===== config.mk =====
export PLATFORM = ihp-sg13g2
export DESIGN_NAME = ram_loader
export DESIGN_NICKNAME = d
export VERILOG_FILES = /design/src/rtl/ram_loader.sv
export SDC_FILE = /design/constraint.sdc
export NUM_CORES = 1
export LEC_CHECK = 0
export ABC_AREA = 1
export BUFFER_PORTS_ARGS = -buffer_cell sg13g2_buf_2
export CAP_MARGIN = 15
export CORE_AREA = 25 25 135 138
export DETAILED_ROUTE_END_ITERATION = 7
export DIE_AREA = 0 0 160 163
export GPL_TIMING_DRIVEN = 1
export SLEW_MARGIN = 0
export SYNTH_ARGS = -nofsm -noshare
export SYNTH_HDL_FRONTEND = slang
export SYNTH_SLANG_ARGS = --single-unit

===== constraint.sdc =====
create_clock -name clk -period 3.9 [get_ports clk]
set_input_delay 0.585 -clock clk [delete_from_list [all_inputs] [get_ports clk]]
set_output_delay 0.585 -clock clk [all_outputs]
set_load 0.005 [all_outputs]

===== src/rtl/ram_loader.sv =====
`default_nettype none
// ============================================================================
// Module      : ram_loader
// Description : Takes a program image from a byte stream, writes it into the
//               CPU RAM, reads it back to confirm it, and then lets the CPU
//               run. The image is 2^ADDRESS_WIDTH data words followed by one
//               checksum word. The loader keeps the CPU halted and drives the
//               RAM strobes for the whole load and verify.
// Ports       : clk             - system clock, all state changes on posedge
//               rst_n           - asynchronous active-low reset
//               start_i         - one-cycle pulse that starts a load (IDLE/DONE/ERROR)
//               in_data_i       - stream word
//               in_valid_i      - in_data_i is valid
//               in_ready_o      - a stream word is accepted this cycle
//               mem_addr_en_o   - RAM address latch strobe (mi)
//               mem_write_en_o  - RAM write strobe (ri)
//               mem_read_en_o   - RAM output enable (ro)
//               mem_bus_o       - value driven onto the RAM bus_in
//               mem_rd_data_i   - RAM bus_out
//               cpu_hold_o      - 1 = the CPU control clock must stay halted
//               busy_o          - a load or verify is in progress
//               done_o          - the last load passed (sticky until start)
//               error_o         - the last load failed (sticky until start)
// Revision    : 1.0 - initial release
// ============================================================================
module ram_loader #(
  parameter int WIDTH         = 8,
  parameter int ADDRESS_WIDTH = 4,
  parameter bit HOLD_AT_RESET = 1'b1
) (
  input  logic             clk,
  input  logic             rst_n,
  input  logic             start_i,
  input  logic [WIDTH-1:0] in_data_i,
  input  logic             in_valid_i,
  output logic             in_ready_o,
  output logic             mem_addr_en_o,
  output logic             mem_write_en_o,
  output logic             mem_read_en_o,
  output logic [WIDTH-1:0] mem_bus_o,
  input  logic [WIDTH-1:0] mem_rd_data_i,
  output logic             cpu_hold_o,
  output logic             busy_o,
  output logic             done_o,
  output logic             error_o
);

  typedef enum logic [3:0] {
    S_IDLE  = 4'd0,
    S_RECV  = 4'd1,
    S_WADDR = 4'd2,
    S_WRITE = 4'd3,
    S_CHK   = 4'd4,
    S_VADDR = 4'd5,
    S_VREAD = 4'd6,
    S_DONE  = 4'd7,
    S_ERROR = 4'd8
  } state_t;

  localparam logic [ADDRESS_WIDTH-1:0] c_ADDR_LAST = '1;

  state_t                   state_q, state_d;
  logic [ADDRESS_WIDTH-1:0] addr_q, addr_d;
  logic [WIDTH-1:0]         data_q, data_d;
  logic [WIDTH-1:0]         sum_wr_q, sum_wr_d;
  logic [WIDTH-1:0]         sum_rd_q, sum_rd_d;

  // Running sums are kept at word width so they wrap modulo 2^WIDTH.
  logic [WIDTH-1:0] w_wr_sum;
  logic [WIDTH-1:0] w_rd_sum;
  logic [WIDTH-1:0] w_addr_ext;

  assign w_wr_sum   = sum_wr_q + in_data_i;
  assign w_rd_sum   = sum_rd_q + mem_rd_data_i;
  assign w_addr_ext = WIDTH'(addr_q);

  always_ff @(posedge clk or negedge rst_n) begin
    if (!rst_n) begin
      state_q  <= S_IDLE;
      addr_q   <= '0;
      data_q   <= '0;
      sum_wr_q <= '0;
      sum_rd_q <= '0;
    end else begin
      state_q  <= state_d;
      addr_q   <= addr_d;
      data_q   <= data_d;
      sum_wr_q <= sum_wr_d;
      sum_rd_q <= sum_rd_d;
    end
  end

  always_comb begin
    state_d        = state_q;
    addr_d         = addr_q;
    data_d         = data_q;
    sum_wr_d       = sum_wr_q;
    sum_rd_d       = sum_rd_q;
    in_ready_o     = 1'b0;
    mem_addr_en_o  = 1'b0;
    mem_write_en_o = 1'b0;
    mem_read_en_o  = 1'b0;
    mem_bus_o      = '0;
    busy_o         = 1'b1;
    done_o         = 1'b0;
    error_o        = 1'b0;
    cpu_hold_o     = 1'b1;

    unique case (state_q)
      S_IDLE, S_DONE, S_ERROR: begin
        busy_o = 1'b0;
        if (state_q == S_IDLE) begin
          // IDLE is reachable only from reset, so the reset hold value applies.
          cpu_hold_o = HOLD_AT_RESET;
        end else if (state_q == S_DONE) begin
          cpu_hold_o = 1'b0;
          done_o     = 1'b1;
        end else begin
          error_o    = 1'b1;
        end
        if (start_i) begin
          state_d  = S_RECV;
          addr_d   = '0;
          sum_wr_d = '0;
          sum_rd_d = '0;
        end
      end
      S_RECV: begin
        in_ready_o = 1'b1;
        if (in_valid_i) begin
          data_d   = in_data_i;
          sum_wr_d = w_wr_sum;
          state_d  = S_WADDR;
        end
      end
      S_WADDR: begin
        mem_addr_en_o = 1'b1;
        mem_bus_o     = w_addr_ext;
        state_d       = S_WRITE;
      end
      S_WRITE: begin
        mem_write_en_o = 1'b1;
        mem_bus_o      = data_q;
        // The address wraps to zero after the last word, which is where verify starts.
        addr_d         = addr_q + 1'b1;
        state_d        = (addr_q == c_ADDR_LAST) ? S_CHK : S_RECV;
      end
      S_CHK: begin
        in_ready_o = 1'b1;
        if (in_valid_i) begin
          state_d = (w_wr_sum == '0) ? S_VADDR : S_ERROR;
        end
      end
      S_VADDR: begin
        mem_addr_en_o = 1'b1;
        mem_bus_o     = w_addr_ext;
        state_d       = S_VREAD;
      end
      S_VREAD: begin
        mem_read_en_o = 1'b1;
        sum_rd_d      = w_rd_sum;
        addr_d        = addr_q + 1'b1;
        if (addr_q == c_ADDR_LAST) begin
          // Compare using the sum that includes this last word.
          state_d = (w_rd_sum == sum_wr_q) ? S_DONE : S_ERROR;
        end else begin
          state_d = S_VADDR;
        end
      end
      default: begin
        state_d = S_IDLE;
      end
    endcase
  end

endmodule
`default_nettype wire

==> out/qor.csv <==
stage,metric,value,unit
synth,Synth Warn #,1,
cells_and_area,"commonest non-fill, non-tap cell in the layout",nand2_1,
floorplanning,die area,26100,um^2
synth,Synth cell types,22,
cts,clock latency on the worst-skew pair,220,ps
worst_setup_path,WS Path Type,in2reg,
cts,total CTS buffers,9,
cells_and_area,# diodes,0,
flow_run,Max-Cap Viols,0,
floorplanning,num tapcells,0,
worst_setup_path,most frequent CP cell,nand2_2,
cts,CTS tree,built,
power_and_ir_drop,Pwr Density,329,nW/um^2
floorplanning,Die W,160,um
cts,post_cts resized,0,
worst_setup_path,nature of the critical path startpoint,primary input,
cts,H-Tree Depth,3,
detailed_routing,drt total wl,7890,um
cts,total setup buffers inserted after CTS,0,
timing,Final Skew,5.47,ps
power_and_ir_drop,Lkg Pwr,486,nW
cells_and_area,area occupied by multi-input gates,2110,um^2
floorplanning,IO Count,36,
cells_and_area,Register Area,1570,um^2
synth,Mapped Cells,295,
synth,#FFs+latches synth,32,
detailed_routing,Metal3 Wirelength,3560,um
place,Post-DP HPWL,6420,um
synth,Synth area leaders,"dfrbpq_1 40%, nand2_1 12%, xor2_1 6.7%, o21ai_1 6.5%, inv_1 5.6%",
detailed_routing,via count,1902,
worst_setup_path,Crit path required time,4000,ps
worst_setup_path,slowest cell on the critical path,o21ai_1,
synth,Post-synth top flop,dfrbpq_1,
global_route,pin count of the biggest net entering global routing,9,
power_and_ir_drop,peak supply drop,0.00237,V
detailed_routing,Vias/cell,5.53,
cells_and_area,Final nets,366,
floorplanning,chip height,163,um
synth,Post-Syn Nets,315,
floorplanning,row cnt,29,
hold_path,Worst Hold Class,reg2reg,
timing,Setup TNS Final,0,ps
detailed_routing,DRT Pass-1 Iters,4,
cells_and_area,Fillers,822,
detailed_routing,WL per Instance,22.9,um
global_route,gr ovfl total,0,
cts,CTS hold repair buffers,0,
timing,max-fanout violation count,0,
power_and_ir_drop,"Power, Total",0.00145,W
timing,max-slew violations,0,
global_route,number of global-route vias before repair,2087,
detailed_routing,Starting DRT DRC Count,91,
floorplanning,Initial Util,32.6,%
cts,Sink Count,32,
worst_setup_path,CP Data Arrival Time,1980,ps
synth,sequential area share after synthesis,40.1,%
global_route,Tot GR Track Use,4.31,%
cts,Root Driver,buf_4,
detailed_routing,Metal4 wire len,169,um
timing,Achievable Freq,0.533,GHz
cts,CTS max path bufs,2,
timing,Fin. Hold Viols,0,
timing,post-layout min period,1870,ps
floorplanning,Core Area,12000,um^2
detailed_routing,DRC errors left,0,
timing,crit share post-route,48.1,%
timing,relative slew slack,87.7,%
detailed_routing,"antenna viol nets, final",0,
worst_setup_path,crit path cell chain,"buf_2, nand2_2, o21ai_1, nand2_1, nand2_2, xor2_1, inv_1, nand2_1, nand3_1, nor3_2, nand3_1, nor3_2, nand2_2, nand2_2, nand2_2, nand2_2, nor2b_1, nor2b_1",
place,Final GP Congestion,0.475,
cts,"Reg clk slew, reported paths",40,ps
timing,final setup vio count,0,
worst_setup_path,Max Fanout on Critical Path,3,
worst_setup_path,max incr delay on CP,150,ps
synth,mean area per synthesized cell,13.2,um^2
place,# port buffers,35,
synth,cell taking the most area after synthesis,dfrbpq_1,
global_route,first-pass GRT wire length,12600,um
cells_and_area,layout cell share with drive strength beyond 1,18.9,%
synth,synthesized area,3910,um^2
worst_setup_path,Setup crit end kind,register,
synth,Yosys top cell area share,40.1,%
status,status,"finished, final reports clean",
timing,unrepaired setup endpoints after global routing,false,
timing,Least-Margin Pin Slew,308,ps
cells_and_area,area grow syn2layout,12.4,%
global_route,antenna violations before repair,0,
detailed_routing,DRT Metal2 WL,4160,um
cells_and_area,most frequent cells in the layout,"66 x nand2_1, 40 x inv_1, 35 x buf_2, 32 x dfrbpq_1, 28 x o21ai_1",
==> layout make-up <==
| type | instances | area share, % |
|---|---|---|
| clock buffer | 9 | 2.98 |
| inverter | 40 | 4.96 |
| multi-input combinational | 221 | 48.0 |
| sequential | 32 | 35.7 |
| timing repair buffer | 42 | 8.39 |
==> routing by layer <==
layer   global-route usage [%]  vias to the layer above  share of wire [%]
Metal5                       0                        -                  0
Metal3                    7.04                       28                 45
Metal1                       -                     1055                  -
Metal2                    10.5                      819                 53
Metal4                   0.158                        0                2.1
==> cell usage after synthesis (6+ instances only) <==
library cell / number
a21oi_1: 10
dfrbpq_1: 32
inv_1: 40
nand2_1: 66
nand2_2: 18
nand2b_1: 6
nand3_1: 18
nor2_1: 21
nor2b_1: 9
o21ai_1: 28
xnor2_1: 9
xor2_1: 18
==> state kept, by name, summed over array words and instances, names as in the netlist <==
| name | cells |
|---|---|
| data_q | 8 |
| sum_rd_q | 8 |
| sum_wr_q | 8 |
| addr_q | 4 |
| state_q | 4 |
==> report_power, final <==
group	switching (W)	internal [W]
sequential	0.0000647	0.000642
combinational	0.000333	0.000243
clock	0.0000780	0.0000842
==> per-stage QoR <==
stage	setup WS, ps	hold slack [ps]	utilization [%]	std cells	cell area, um^2
6_report	2030	308	36.6	344	4390
5_1_grt	1830	328	36.6	344	4390
4_1_cts	2030	308	36.6	344	4390
3_5_place_dp	1790	299	35.5	335	4260
3_3_place_gp	1800	290	35.5	335	4260
2_1_floorplan	2080	272	-	295	3910
==> worst paths after layout <==
check	startpoint	to	slack [ps]	cells after the start
max	mem_rd_data_i[0]	state_q[0]	2030	18
min	addr_q[3]	addr_q[3]	310	2
min in group asynchronous	rst_n	sum_rd_q[0]	590	1
min reg2reg	addr_q[3]	addr_q[3]	310	2
max reg2reg	state_q[2]	addr_q[2]	2160	11
max in group asynchronous	rst_n	sum_wr_q[3]	2800	3
==> cell families after synthesis <==
| logic type | after synthesis | share of synthesized area [%] |
|---|---|---|
| AND/OR/NAND/NOR | 149 | 32.2 |
| buffers and inverters | 42 | 5.95 |
| AO/OA/AOI/OAI | 41 | 9.80 |
| flip-flops | 32 | 40.1 |
| XOR/XNOR | 27 | 10.0 |
| multiplexers | 4 | 1.86 |
==> worst max-delay path, delay by kind of cell <==
family          cells  cell delay, ps
compound gates      1             150
xor+xnor            1             130
buf+inv             2             130
simple gates       14             950
Power figures use the tool's default switching activity.
